--- src/rtl/lsu_pkg.sv ---
// rtl/lsu_pkg.sv - shared types and access-width helpers for the memory stage
package lsu_pkg;

    typedef enum logic [1:0] {
        WB_ALU     = 2'd0,
        WB_MEM     = 2'd1,
        WB_PC_PLUS = 2'd2
    } wb_sel_e;

    typedef enum logic {
        S_IDLE = 1'b0,
        S_BUSY = 1'b1
    } lsu_state_e;

    localparam logic [2:0] F3_LB  = 3'b000;
    localparam logic [2:0] F3_LH  = 3'b001;
    localparam logic [2:0] F3_LW  = 3'b010;
    localparam logic [2:0] F3_LD  = 3'b011;
    localparam logic [2:0] F3_LBU = 3'b100;
    localparam logic [2:0] F3_LHU = 3'b101;
    localparam logic [2:0] F3_LWU = 3'b110;

    // log2 of the access size in bytes; anything not a narrow access is full width
    function automatic logic [1:0] access_size(input logic [2:0] f3, input int xlen);
        logic [1:0] full;
        full = (xlen == 64) ? 2'd3 : 2'd2;
        case (f3)
            F3_LB, F3_LBU: access_size = 2'd0;
            F3_LH, F3_LHU: access_size = 2'd1;
            F3_LW, F3_LWU: access_size = 2'd2;
            default:       access_size = full;
        endcase
    endfunction

endpackage

--- src/rtl/stage_memory_lsu_if.sv ---
// rtl/stage_memory_lsu_if.sv - single-outstanding request/acknowledge data bus
interface stage_memory_lsu_if #(
    parameter int XLEN = 32
);
    logic              req;
    logic              we;
    logic [XLEN-1:0]   addr;
    logic [XLEN-1:0]   wdata;
    logic [XLEN/8-1:0] be;
    logic              ack;
    logic [XLEN-1:0]   rdata;

    modport master (
        output req, we, addr, wdata, be,
        input  ack, rdata
    );

    modport slave (
        input  req, we, addr, wdata, be,
        output ack, rdata
    );
endinterface

--- src/rtl/mem_lane_align.sv ---
// rtl/mem_lane_align.sv - store lane placement and load extraction/extension
module mem_lane_align
    import lsu_pkg::*;
#(
    parameter int XLEN = 32
) (
    input  logic [$clog2(XLEN/8)-1:0] off,
    input  logic [2:0]                funct3,
    input  logic [XLEN-1:0]           store_data,
    input  logic [XLEN-1:0]           rdata,
    output logic [XLEN/8-1:0]         be,
    output logic [XLEN-1:0]           wdata,
    output logic [XLEN-1:0]           load_data,
    output logic                      misaligned
);
    localparam int BE_W  = XLEN / 8;
    localparam int OFF_W = $clog2(BE_W);

    logic [1:0]       size;
    logic [OFF_W-1:0] mask;
    logic [XLEN-1:0]  lane;

    assign size       = access_size(funct3, XLEN);
    assign mask       = OFF_W'((4'b0001 << size) - 4'b0001);
    assign misaligned = |(off & mask);
    assign lane       = rdata >> {off, 3'b000};

    always_comb begin
        be    = '1;
        wdata = store_data;
        case (size)
            2'd0: begin
                be    = BE_W'(1) << off;
                wdata = {BE_W{store_data[7:0]}};
            end
            2'd1: begin
                be    = BE_W'(2'b11) << off;
                wdata = {(XLEN/16){store_data[15:0]}};
            end
            2'd2: begin
                be    = BE_W'(4'hF) << off;
                wdata = {(XLEN/32){store_data[31:0]}};
            end
            default: begin
                be    = '1;
                wdata = store_data;
            end
        endcase
    end

    always_comb begin
        load_data = lane;
        case (funct3)
            F3_LB:   load_data = XLEN'($signed(lane[7:0]));
            F3_LH:   load_data = XLEN'($signed(lane[15:0]));
            F3_LW:   load_data = XLEN'($signed(lane[31:0]));
            F3_LBU:  load_data = XLEN'(lane[7:0]);
            F3_LHU:  load_data = XLEN'(lane[15:0]);
            F3_LWU:  load_data = XLEN'(lane[31:0]);
            default: load_data = lane;
        endcase
    end

endmodule

--- src/rtl/stage_memory_lsu.sv ---
// rtl/stage_memory_lsu.sv - memory stage load/store unit between execute and writeback
module stage_memory_lsu
    import lsu_pkg::*;
#(
    parameter int XLEN       = 32,
    parameter int REG_ADDR_W = 5
) (
    input  logic                  clk,
    input  logic                  rst,
    input  logic                  ex_valid,
    input  logic [REG_ADDR_W-1:0] ex_rd,
    input  logic [XLEN-1:0]       ex_alu_result,
    input  logic [XLEN-1:0]       ex_store_data,
    input  logic [XLEN-1:0]       ex_instr_addr_plus,
    input  logic                  ex_mem_read,
    input  logic                  ex_mem_write,
    input  logic [2:0]            ex_funct3,
    input  logic                  ex_wr_enable,
    input  logic [1:0]            ex_wb_sel,
    output logic                  mem_stall,
    stage_memory_lsu_if.master    dbus,
    output logic                  mem_valid,
    output logic                  mem_wr_enable,
    output logic [REG_ADDR_W-1:0] mem_rd,
    output logic [XLEN-1:0]       mem_result,
    output logic                  mem_misaligned
);
    localparam int OFF_W = $clog2(XLEN/8);

    lsu_state_e state, state_nx;

    logic                  busy;
    logic                  is_mem;
    logic [OFF_W-1:0]      al_off;
    logic [2:0]            al_f3;
    logic [XLEN/8-1:0]     al_be;
    logic [XLEN-1:0]       al_wdata;
    logic [XLEN-1:0]       al_load;
    logic                  al_misaligned;
    logic [XLEN-1:0]       wb_value;

    logic                  cap_read;
    logic                  cap_wr_enable;
    logic [REG_ADDR_W-1:0] cap_rd;
    logic [2:0]            cap_f3;

    assign busy      = (state == S_BUSY);
    assign is_mem    = ex_mem_read | ex_mem_write;
    assign mem_stall = busy;

    // While busy the aligner formats the returning load from the captured access
    assign al_off = busy ? dbus.addr[OFF_W-1:0] : ex_alu_result[OFF_W-1:0];
    assign al_f3  = busy ? cap_f3 : ex_funct3;

    mem_lane_align #(.XLEN(XLEN)) u_align (
        .off        (al_off),
        .funct3     (al_f3),
        .store_data (ex_store_data),
        .rdata      (dbus.rdata),
        .be         (al_be),
        .wdata      (al_wdata),
        .load_data  (al_load),
        .misaligned (al_misaligned)
    );

    always_comb begin
        wb_value = ex_alu_result;
        if (ex_wb_sel == WB_PC_PLUS) begin
            wb_value = ex_instr_addr_plus;
        end
    end

    always_ff @(posedge clk) begin
        if (rst) begin
            state <= S_IDLE;
        end else begin
            state <= state_nx;
        end
    end

    always_comb begin
        state_nx = state;
        case (state)
            S_IDLE:  if (ex_valid && is_mem && !al_misaligned) state_nx = S_BUSY;
            S_BUSY:  if (dbus.ack) state_nx = S_IDLE;
            default: state_nx = S_IDLE;
        endcase
    end

    always_ff @(posedge clk) begin
        if (rst) begin
            dbus.req       <= 1'b0;
            dbus.we        <= 1'b0;
            dbus.addr      <= '0;
            dbus.wdata     <= '0;
            dbus.be        <= '0;
            mem_valid      <= 1'b0;
            mem_wr_enable  <= 1'b0;
            mem_rd         <= '0;
            mem_result     <= '0;
            mem_misaligned <= 1'b0;
            cap_read       <= 1'b0;
            cap_wr_enable  <= 1'b0;
            cap_rd         <= '0;
            cap_f3         <= '0;
        end else if (busy) begin
            mem_valid <= 1'b0;
            if (dbus.ack) begin
                dbus.req       <= 1'b0;
                dbus.we        <= 1'b0;
                mem_valid      <= 1'b1;
                mem_rd         <= cap_rd;
                mem_misaligned <= 1'b0;
                mem_wr_enable  <= cap_read & cap_wr_enable;
                if (cap_read) begin
                    mem_result <= al_load;
                end
            end
        end else if (ex_valid && is_mem && !al_misaligned) begin
            dbus.req      <= 1'b1;
            dbus.we       <= ex_mem_write;
            dbus.addr     <= ex_alu_result;
            dbus.wdata    <= al_wdata;
            dbus.be       <= al_be;
            cap_read      <= ex_mem_read;
            cap_wr_enable <= ex_wr_enable;
            cap_rd        <= ex_rd;
            cap_f3        <= ex_funct3;
            mem_valid     <= 1'b0;
        end else if (ex_valid && is_mem) begin
            // Misaligned: report the faulting address instead of touching the bus
            mem_valid      <= 1'b1;
            mem_misaligned <= 1'b1;
            mem_wr_enable  <= 1'b0;
            mem_rd         <= ex_rd;
            mem_result     <= ex_alu_result;
        end else if (ex_valid) begin
            mem_valid      <= 1'b1;
            mem_misaligned <= 1'b0;
            mem_wr_enable  <= ex_wr_enable;
            mem_rd         <= ex_rd;
            mem_result     <= wb_value;
        end else begin
            mem_valid <= 1'b0;
        end
    end

endmodule

--- src/flat_wrapper.sv ---
// flat-port wrapper written by rule: the top's interface ports become plain ports
module stage_memory_lsu_flat import lsu_pkg::*;
#(
    parameter int XLEN       = 32,
    parameter int REG_ADDR_W = 5
)
  (clk, rst, ex_valid, ex_rd, ex_alu_result, ex_store_data, ex_instr_addr_plus, ex_mem_read, ex_mem_write, ex_funct3, ex_wr_enable, ex_wb_sel, mem_stall, mem_valid, mem_wr_enable, mem_rd, mem_result, mem_misaligned, dbus_req, dbus_we, dbus_addr, dbus_wdata, dbus_be, dbus_ack, dbus_rdata);
  stage_memory_lsu_if #(.XLEN(XLEN)) dbus_i ();
  input  logic clk;
  input  logic rst;
  input  logic ex_valid;
  input  logic [REG_ADDR_W-1:0] ex_rd;
  input  logic [XLEN-1:0] ex_alu_result;
  input  logic [XLEN-1:0] ex_store_data;
  input  logic [XLEN-1:0] ex_instr_addr_plus;
  input  logic ex_mem_read;
  input  logic ex_mem_write;
  input  logic [2:0] ex_funct3;
  input  logic ex_wr_enable;
  input  logic [1:0] ex_wb_sel;
  output logic mem_stall;
  output logic mem_valid;
  output logic mem_wr_enable;
  output logic [REG_ADDR_W-1:0] mem_rd;
  output logic [XLEN-1:0] mem_result;
  output logic mem_misaligned;
  output wire logic [$bits(dbus_i.req)-1:0] dbus_req;
  output wire logic [$bits(dbus_i.we)-1:0] dbus_we;
  output wire logic [$bits(dbus_i.addr)-1:0] dbus_addr;
  output wire logic [$bits(dbus_i.wdata)-1:0] dbus_wdata;
  output wire logic [$bits(dbus_i.be)-1:0] dbus_be;
  input wire logic [$bits(dbus_i.ack)-1:0] dbus_ack;
  input wire logic [$bits(dbus_i.rdata)-1:0] dbus_rdata;
  assign dbus_req = dbus_i.req;
  assign dbus_we = dbus_i.we;
  assign dbus_addr = dbus_i.addr;
  assign dbus_wdata = dbus_i.wdata;
  assign dbus_be = dbus_i.be;
  assign dbus_i.ack = dbus_ack;
  assign dbus_i.rdata = dbus_rdata;
  stage_memory_lsu #(.XLEN(XLEN), .REG_ADDR_W(REG_ADDR_W)) u_core (.clk(clk), .rst(rst), .ex_valid(ex_valid), .ex_rd(ex_rd), .ex_alu_result(ex_alu_result), .ex_store_data(ex_store_data), .ex_instr_addr_plus(ex_instr_addr_plus), .ex_mem_read(ex_mem_read), .ex_mem_write(ex_mem_write), .ex_funct3(ex_funct3), .ex_wr_enable(ex_wr_enable), .ex_wb_sel(ex_wb_sel), .mem_stall(mem_stall), .dbus(dbus_i), .mem_valid(mem_valid), .mem_wr_enable(mem_wr_enable), .mem_rd(mem_rd), .mem_result(mem_result), .mem_misaligned(mem_misaligned));
endmodule
--- config.mk ---
export PLATFORM = ihp-sg13g2
export DESIGN_NAME = stage_memory_lsu_flat
export DESIGN_NICKNAME = d
export VERILOG_FILES = /design/src/rtl/lsu_pkg.sv /design/src/rtl/stage_memory_lsu_if.sv /design/src/rtl/mem_lane_align.sv /design/src/rtl/stage_memory_lsu.sv /design/src/flat_wrapper.sv
export SDC_FILE = /design/constraint.sdc
export NUM_CORES = 1
export LEC_CHECK = 0
export ABC_CLOCK_PERIOD_IN_PS = 2990
export CAP_MARGIN = 20
export CORE_MARGIN = 20
export CORE_UTILIZATION = 68
export DETAILED_ROUTE_END_ITERATION = 16
export DONT_BUFFER_PORTS = 1
export GPL_TIMING_DRIVEN = 1
export PLACE_DENSITY = 0.88
export SYNTH_ARGS = -nofsm -noshare
export SYNTH_HDL_FRONTEND = slang
export SYNTH_SLANG_ARGS = --single-unit
--- constraint.sdc ---
create_clock -name clk -period 2.99 [get_ports clk]
set_input_delay 0.598 -clock clk [delete_from_list [all_inputs] [get_ports clk]]
set_output_delay 0.598 -clock clk [all_outputs]
set_load 0.03 [all_outputs]
==> impl_metrics.toml, run 1 <==
[critical_path]
critical_path_peak_fanout = 8
rrSetupSlack_ns = 0.98
startpoint_type = "flip-flop"
endpoint_kind = "flip-flop"
critPathKind = "reg -> reg"
cp.arrival_ns = 2.30
cp.required_ns = 3.27

[timing]
drv_fanout = 1
slew_headroom_pct = 74.5
finalClockSkew_ns = 0.0111
slew_viol_final = 0
fmax_mhz = 497
min_period_over_period_pct = 67.3
period_needed_ns = 2.01
rsz0062_at_grt = "no"
fin_ws_ns = 0.978
worstMarginPinSlew_ns = 0.640
setup_tns_ns = 0
hold_viol = 0
setup_viol = 0

[placed_design]
port_buffers = 0
place_ws_ns = 0.805
postPlaceCellArea_um2 = 13100
place_congestion = 0.623
hpwlAfterDp_mm = 25.3

[pwr]
power.leakage_uw = 0.319
peakVddDrop_v = 0.00493
powerDensity_nw_per_um2 = 300

[grt]
track_usage_pct = 13.5
grt_max_degree = 100
grt_pass1_vias = 5948
grt_pass1_wl_mm = 46.7
grt_antenna_before_repair = 0
grt_overflow_total = 0

[hold_path]
hold_class = "in -> reg"

[outcome]
violations = "max-fanout violations"
status = "finished, violations left"

[synthesis]
synth-compound-area-share_pct = 13.9
synthSimpleGateAreaFrac_pct = 21.3
muxShareOfSynthArea_pct = 11.1
ys_warn_count = 1
netlist_instances = 778
synth-seq-cells = 121
avgSynthCellArea_um2 = 16.0
ys_types = 29
synth_comb_area_leader = "simple AND/OR/NAND/NOR gates"
synth_xor_area_share_pct = 0
ys_seq_area_share_pct = 47.6
syn_area_um2 = 12500

[detailed_routing]
drt_wl_total_mm = 31.7
wl_per_cell_um = 33.3
drt_iter0_markers = 493
first_pass_iters = 4
drc = 0
vias = 6199
avgViaCountPerCell = 6.50
postRouteAntennaNets = 0

[final_layout]
multi_input_area_um2 = 5770
design_area_um2 = 14000
final_common_cell = "nand2_1"
seqCellArea_um2 = 5930
final_cell_mix = "nand2_1, dfrbpq_1, tiehi, a21oi_1, mux2_1"
num_antenna_cells = 0
layout-drive-gt1-share_pct = 5.88
fillers = 740
nets = 1093
syn_to_final_growth_pct = 12.5

[die]
coreArea_um2 = 17800
ioPinCount = 256
initial_core_util_pct = 69.8
die_x_um = 175
fp.dieH_um = 175
die-area_um2 = 30700
rows = 35
tapCellCount = 0

[run]
maxCapViolCount = 0

[cts]
post_cts_resized = 0
clock-sinks = 121
clockBufferDepth = 3
clkTransAtPathRegs_ns = 0.04
cts_hold_buf = 0
cts_tree = "done"
htreeDepth = 5
cts-root-buf = "buf_4"
clkLatencyLatePin_ns = 0.42
cts_buffers = 49
postCtsSetupBuffers = 0
[registers in the layout, indices dropped and copies added, names as in the netlist]
name	count
u_core.cap_f3	3
u_core.cap_rd	5
u_core.cap_read	1
u_core.cap_wr_enable	1
u_core.dbus.addr	32
u_core.dbus.be	4
u_core.dbus.req	1
u_core.dbus.wdata	32
u_core.dbus.we	1
u_core.mem_misaligned	1
u_core.mem_rd	5
u_core.mem_result	32
u_core.mem_stall	1
u_core.mem_valid	1
u_core.mem_wr_enable	1
[kinds of logic (layout without fill, tap and decap cells)]
| family | after synthesis | count (layout) |
|---|---|---|
| simple gates | 327 | 327 |
| compound gates | 177 | 177 |
| flops | 121 | 121 |
| mux | 76 | 76 |
| buf+inv | 76 | 131 |
| other cells | 1 | 121 |
[worst max-delay path, cell delays in order, from the launching register on]
cell	delay [ns]
dfrbpq_1	0.22
buf_1	0.22
nand2_1	0.11
a221oi_1	0.24
or2_1	0.17
buf_1	0.17
buf_1	0.21
buf_1	0.17
buf_1	0.19
nand2_1	0.09
a21oi_1	0.09
[layer usage]
metal | vias to the layer above | global-route usage, % | wire length [um]
Metal1 | 2992 | - | -
Metal2 | 2898 | 35.4 | 16200
Metal3 | 306 | 19.8 | 13500
Metal4 | 3 | 0.839 | 1970
Metal5 | - | 0 | 35
[worst paths after layout]
| path | start | to | depth (start not counted) |
|---|---|---|---|
| worst max-delay path | u_core.mem_stall | u_core.dbus.addr[17] | 10 |
| worst min-delay path | rst | u_core.cap_rd[3] | 1 |
| worst max register to register | u_core.mem_stall | u_core.dbus.addr[17] | 10 |
| worst min register to register | u_core.cap_wr_enable | u_core.cap_wr_enable | 2 |
[cell usage after synthesis]
cell type	number	area share (%)
buf_4	4	0.47
nand2_1	158	9.2
nand2b_1	16	1.2
and2_1	21	1.5
mux2_1	75	11
nor3_2	1	0.13
a21o_1	2	0.20
a221oi_1	19	2.2
a21oi_1	90	6.6
a21oi_2	1	0.12
buf_16	1	0.36
o21ai_1	57	4.2
dfrbpq_1	121	48
nor2b_1	18	1.3
nor3_1	31	2.3
mux2_2	1	0.16
tiehi	1	0.058
buf_2	22	1.6
a22oi_1	8	0.70
buf_8	6	1.1
nor2_1	44	2.6
buf_1	36	2.1
nand3_1	21	1.5
nor2_2	2	0.17
or2_1	3	0.22
and3_1	9	0.92
inv_1	6	0.26
nand3b_1	3	0.31
inv_2	1	0.058
[stage by stage]
stage	utilization, %	std cells	total power (uW)	hold WS, ns
global placement	73.5	897	2890	0.282
CTS	78.5	953	4190	0.248
detailed placement	73.5	897	2910	0.291
finish	78.5	953	4200	0.236
global route	78.5	953	4320	0.228
floorplan	-	898	2830	0.277
[final cells by class]
class | instances | area share [%]
clock buffer | 49 | 6.11
clock inverter | 7 | 0.272
inverter | 7 | 0.285
multi-input combinational | 580 | 41.2
sequential | 121 | 42.3
tie | 121 | 6.27
timing repair buffer | 68 | 3.54
[where the power goes]
| group | internal (uW) | switching (uW) | total (uW) |
|---|---|---|---|
| Combinational | 165 | 232 | 396 |
| Clock | 800 | 501 | 1300 |
| Sequential | 2340 | 162 | 2500 |
| Total | 3300 | 895 | 4200 |
No activity file was read; power rests on OpenSTA's default activity.
==> run 2: changes to the inputs <==
--- a/config.mk
+++ b/config.mk
@@ -5,14 +5,15 @@
 export SDC_FILE = /design/constraint.sdc
 export NUM_CORES = 1
 export LEC_CHECK = 0
-export ABC_CLOCK_PERIOD_IN_PS = 2990
+export ABC_AREA = 1
+export ABC_CLOCK_PERIOD_IN_PS = 1800
 export CAP_MARGIN = 20
 export CORE_MARGIN = 20
-export CORE_UTILIZATION = 68
+export CORE_UTILIZATION = 57
 export DETAILED_ROUTE_END_ITERATION = 16
 export DONT_BUFFER_PORTS = 1
 export GPL_TIMING_DRIVEN = 1
-export PLACE_DENSITY = 0.88
+export PLACE_DENSITY = 0.78
 export SYNTH_ARGS = -nofsm -noshare
 export SYNTH_HDL_FRONTEND = slang
 export SYNTH_SLANG_ARGS = --single-unit
==> constraint.sdc (replaced) <==
create_clock -name clk -period 1.8 [get_ports clk]
set_input_delay 0.36 -clock clk [delete_from_list [all_inputs] [get_ports clk]]
set_output_delay 0.36 -clock clk [all_outputs]
set_load 0.03 [all_outputs]
==> run 2 against run 1 <==
  * The flow still finishes with violations (max-fanout violations)
  * Design area grew 7.1%
  * Highest routed layer unchanged
  * Hold slack lost 0.19 ns
  * Global-route usage shrank 1.2 points
==> impl_metrics.toml, run 2 <==
[timing]
min_period_over_period_pct = 89.6
slew_headroom_pct = 88.9
setup_tns_ns = 0
period_needed_ns = 1.61
whs_ns = 0.0489
rsz0062_at_grt = "no"
fmax_mhz = 620
hold_viol = 0
finalClockSkew_ns = 0.00598
drv_fanout = 1
slew_viol_final = 0
setup_viol = 0
worstMarginPinSlew_ns = 0.278

[cts]
clockBufferDepth = 3
clock-sinks = 121
cts_tree = "done"
cts-root-buf = "buf_8"
cts_buffers = 49
clkLatencyLatePin_ns = 0.37
htreeDepth = 5
clkTransAtPathRegs_ns = 0.02

[synthesis]
ys_warn_count = 1
synthFlopType = "dfrbpq_1"
avgSynthCellArea_um2 = 14.3
yosysTopAreaCell = "dfrbpq_1"
netlist_instances = 883
yosys.area.top_type_share_pct = 47.0
netlist_top_cells_count = "a21oi_1, o21ai_1, dfrbpq_1"
syn_area_um2 = 12600
synth_most_common_cell = "a21oi_1"
ys_seq_area_share_pct = 47.0
ys_types = 27
synth-seq-cells = 121
synthTopCellsByArea = "dfrbpq_1, a21oi_1, o21ai_1"

[outcome]
status = "finished, violations left"
violations = "max-fanout violations"

[final_layout]
final_cell_mix = "a21oi_1, o21ai_1, tiehi, dfrbpq_1, nand2_1"
largestRegisters = "u_core.dbus.addr (32), u_core.dbus.wdata (32), u_core.mem_result (32)"
fillers = 1013
layout-drive-gt1-share_pct = 7.92
syn_to_final_growth_pct = 18.9
final_common_cell = "a21oi_1"
num_antenna_cells = 0
seqCellArea_um2 = 5930
post-route-util_pct = 70.4
multi_input_area_um2 = 5300
nets = 1238

[detailed_routing]
wl_per_cell_um = 30.1
drt_wl_total_mm = 33.1
postRouteAntennaNets = 0
wl_metal2_mm = 16.1
drc = 0
first_pass_iters = 4
avgViaCountPerCell = 6.07
drt_iter0_markers = 406
dr_wl_metal4_mm = 1.16
vias = 6668
wl_metal3_mm = 15.8

[die]
fp.dieH_um = 189
coreArea_um2 = 21300
initial_core_util_pct = 59.2
ioPinCount = 256
die_x_um = 189
die-area_um2 = 35600
rows = 38
tapCellCount = 0

[critical_path]
worstPathCellList = "inv_4 -> buf_2 -> nand2_1 -> nand2_1 -> nand2_1 -> nand2_1 -> nand2_2 -> nand3_1 -> buf_1 -> buf_1 -> buf_2 -> o21ai_1 -> a21oi_1"
path_buf_inv = 5
critPathKind = "reg -> reg"
endpoint_kind = "flip-flop"
cp_common_cell = "nand2_1"
slowest_stage = "dfrbpq_2"
path_delay_family = "buffers and inverters"
cp.required_ns = 2.04
cp.arrival_ns = 1.85
max_stage_delay_ns = 0.23
critical_path_peak_fanout = 8
startpoint_type = "flip-flop"

[pwr]
peakVddDrop_v = 0.00686
powerDensity_nw_per_um2 = 600
total_power_uw = 9000
power.leakage_uw = 0.484

[placed_design]
hpwlAfterDp_mm = 27.3
place_congestion = 0.610
port_buffers = 0

[grt]
grt_pass1_wl_mm = 48.5
grt_overflow_total = 0
grt_antenna_before_repair = 0
track_usage_pct = 12.3
grt_max_degree = 23
grt_pass1_vias = 6577

[hold_path]
hold_class = "in -> reg"

[run]
maxCapViolCount = 0
-- run 2: changes by cell type in the layout (fill, tap and decap cells not counted), sizes merged, moves of 12 or more --
cell | previous run | this run
a21oi | 91 | 182
inv | 14 | 95
o21ai | 57 | 135
mux2 | 76 | 0
nand2 | 158 | 110
buf | 117 | 161
and2 | 21 | 1
nor2 | 46 | 58
-- run 2: power by group --
part | internal, uW | switching [uW]
combinational | 308 | 588
clock | 2640 | 1060
sequential | 4020 | 388
-- run 2: final timing paths --
check                         from                 to  depth (start not counted)  slack, ns
setup / recovery  u_core.mem_stall   u_core.mem_rd[3]                         13       0.19
hold / removal                 rst  u_core.dbus.be[0]                          1       0.05
setup reg to reg  u_core.mem_stall   u_core.mem_rd[3]                         13       0.19
hold reg to reg    u_core.cap_read    u_core.cap_read                          2       0.29
-- run 2: repair_timing --
item                                    CTS  global route
setup buffers                             0             1
endpoints found under the setup margin    0            39
hold endpoints to repair                  0             0
gates resized for setup                   0             2
hold buffers                              0             0
-- run 2: metal layers --
layer / vias up / GRT usage [%] / part of all wire (%)
Metal5: - / 0 / 0.057
Metal4: 3 / 0.249 / 3.5
Metal1: 3364 / - / -
Metal2: 3097 / 29.2 / 49
Metal3: 204 / 20.6 / 48
-- run 2: cell type report --
class                      count  area share (%)
clock buffer                  49            10.0
clock inverter                 7           0.254
inverter                      88            3.31
multi-input combinational    600            35.3
sequential                   121            39.5
tie                          121            5.85
timing repair buffer         112            5.74
-- run 2: cells by family (layout without fill, tap and decap cells) --
logic type,Yosys count,in the layout,synth area share (%)
compound gates,334,334,24.5
buf+inv,161,256,11.0
flops,121,121,47.0
other cells,1,121,0.0575
simple gates,266,266,17.5
-- run 2: through the flow --
| stage | instances | setup slack (ns) | cell area (um2) |
|---|---|---|---|
| 6_report | 1098 | 0.187 | 15000 |
| 5_1_grt | 1098 | 0.0250 | 15000 |
| 4_1_cts | 1097 | 0.0550 | 15000 |
| 3_5_place_dp | 1041 | 0.0525 | 13400 |
| 2_1_floorplan | 1003 | 0.418 | 13500 |
| 3_3_place_gp | 1041 | 0.154 | 13400 |
==> run 3: changes to the inputs <==
--- a/config.mk
+++ b/config.mk
@@ -8,8 +8,10 @@
 export ABC_AREA = 1
 export ABC_CLOCK_PERIOD_IN_PS = 1800
 export CAP_MARGIN = 20
+export CORE_ASPECT_RATIO = 1.25
 export CORE_MARGIN = 20
 export CORE_UTILIZATION = 57
+export CTS_CLUSTER_DIAMETER = 100
 export DETAILED_ROUTE_END_ITERATION = 16
 export DONT_BUFFER_PORTS = 1
 export GPL_TIMING_DRIVEN = 1
==> run 3 against run 2 <==
  * The run still ends with max-fanout violations unresolved
  * Die area grew 0.21%
  * Final cell count grew 1.5%
  * Sequential power about the same
  * First-iteration DRC count rose by 17%
  * Combinational power is 2.3% higher
  * Clock power hardly changed
  * Critical path type unchanged
  * Critical endpoint is now u_core.dbus.addr[3]
==> impl_metrics.toml, run 3 (synthesis gave the netlist of run 2 again) <==
[timing]
drv_fanout = 1
fmax_mhz = 605
min_period_over_period_pct = 91.9
whs_ns = 0.0425
worstMarginPinSlew_ns = 0.308
rsz0062_at_grt = "no"
slew_headroom_pct = 87.7
setup_tns_ns = 0
setup_viol = 0
period_needed_ns = 1.65
hold_viol = 0
finalClockSkew_ns = 0.0181
slew_viol_final = 0

[grt]
grt_antenna_before_repair = 0
grt_max_degree = 23
grt_pass1_wl_mm = 48.6
grt_overflow_total = 0
grt_pass1_vias = 6458
track_usage_pct = 12.4

[final_layout]
final_cell_mix = "a21oi_1, o21ai_1, tiehi, dfrbpq_1, buf_1"
layout-drive-gt1-share_pct = 7.36
num_antenna_cells = 0
largestRegisters = "u_core.dbus.addr (32), u_core.dbus.wdata (32), u_core.mem_result (32)"
syn_to_final_growth_pct = 20.2
nets = 1254
final_common_cell = "a21oi_1"
fillers = 1082

[detailed_routing]
vias = 6728
wl_metal3_mm = 15.9
dr_wl_metal4_mm = 1.48
drt_wl_total_mm = 33.6
drc = 0
wl_metal2_mm = 16.2
avgViaCountPerCell = 6.04
postRouteAntennaNets = 0
drt_iter0_markers = 477
first_pass_iters = 5
wl_per_cell_um = 30.2

[die]
die_x_um = 173
ioPinCount = 256
die-area_um2 = 35700
initial_core_util_pct = 58.6
rows = 43
tapCellCount = 0
fp.dieH_um = 206
coreArea_um2 = 21500

[cts]
clkTransAtPathRegs_ns = 0.03
clockBufferDepth = 3
htreeDepth = 5
cts_tree = "done"
clkLatencyLatePin_ns = 0.37
cts_buffers = 49
clock-sinks = 121
cts-root-buf = "buf_8"

[outcome]
status = "finished, violations left"
violations = "max-fanout violations"

[placed_design]
port_buffers = 0
place_congestion = 0.623
hpwlAfterDp_mm = 27.5

[critical_path]
critical_path_peak_fanout = 8
worstPathCellList = "inv_4 -> buf_2 -> nand2_2 -> nand2_2 -> nand2_1 -> nand2_2 -> buf_1 -> buf_1 -> buf_1 -> buf_1 -> o21ai_1 -> a21oi_1"
startpoint_type = "flip-flop"
cp.required_ns = 2.04
slowest_stage = "dfrbpq_2"
endpoint_kind = "flip-flop"
cp.arrival_ns = 1.89
cp_common_cell = "buf_1"
critPathKind = "reg -> reg"
max_stage_delay_ns = 0.21

[pwr]
p_int_uw = 6980
p_seq_share_pct = 48.8
peakVddDrop_v = 0.00831
power.leakage_uw = 0.483
p_sw_share_pct = 22.7
clockPowerShare_pct = 41.1
p_sw_uw = 2050
combPwrFrac_pct = 10.2
total_power_uw = 9030
powerDensity_nw_per_um2 = 595

[hold_path]
hold_class = "in -> reg"

[run]
maxCapViolCount = 0
## run 3: changes by cell type in the layout (fill, tap and decap cells not counted)
cell and delta:
buf_2 -6, buf_8 +2, buf_1 +18, buf_4 -1, dlygate4sd3_1 +3
## run 3: repair_timing
action,CTS,global route
gates resized for setup,0,3
hold endpoints to repair,0,2
setup buffers,0,3
hold buffers,0,3
setup endpoints to repair,0,7
## run 3: power by group through the flow
stage / combinational (uW) / clock [uW] / sequential, uW
final: 917 / 3710 / 4400
after detailed placement: 879 / 0 / 4440
after global placement: 859 / 0 / 4430
after CTS: 890 / 3720 / 4420
after floorplan: 720 / 0 / 4360
after global routing: 1020 / 3860 / 4430
## run 3: path summary, 6_finish.rpt
check | startpoint | end | slack [ns] | depth (start not counted)
hold / removal | rst | u_core.mem_result[4] | 0.04 | 1
setup reg to reg | u_core.mem_stall | u_core.dbus.addr[3] | 0.15 | 12
setup / recovery | u_core.mem_stall | u_core.dbus.addr[3] | 0.15 | 12
hold reg to reg | u_core.cap_wr_enable | u_core.cap_wr_enable | 0.29 | 2
## run 3: area by class of cell
type | count | area (um2) | area share [%]
clock buffer | 49 | 1500 | 9.92
clock inverter | 7 | 38.1 | 0.251
inverter | 88 | 497 | 3.28
multi-input combinational | 600 | 5300 | 34.9
sequential | 121 | 5930 | 39.1
tie | 121 | 878 | 5.79
timing repair buffer | 128 | 1020 | 6.72
## run 3: stage by stage
step	util (%)	instance area, um2	setup WS, ns	instances
2_1_floorplan	-	13500	0.418	1003
3_3_place_gp	62.8	13500	0.249	1050
3_5_place_dp	62.9	13500	0.0958	1052
4_1_cts	70.0	15100	0.0729	1108
5_1_grt	70.4	15200	0.0265	1114
6_report	70.4	15200	0.146	1114
## run 3: per-layer routing
| metal | share of wire [%] | track usage, % |
|---|---|---|
| Metal5 | 0.012 | 0 |
| Metal4 | 4.4 | 0.181 |
| Metal3 | 47 | 20.1 |
| Metal2 | 48 | 30.7 |
## run 3: critical path: cells and delay by family (launching register included)
family / cells / cell delay, ns
and+or+nand+nor: 4 / 0.34
buffers and inverters: 6 / 0.77
DFF: 1 / 0.21
AOI/OAI and AO/OA: 2 / 0.19
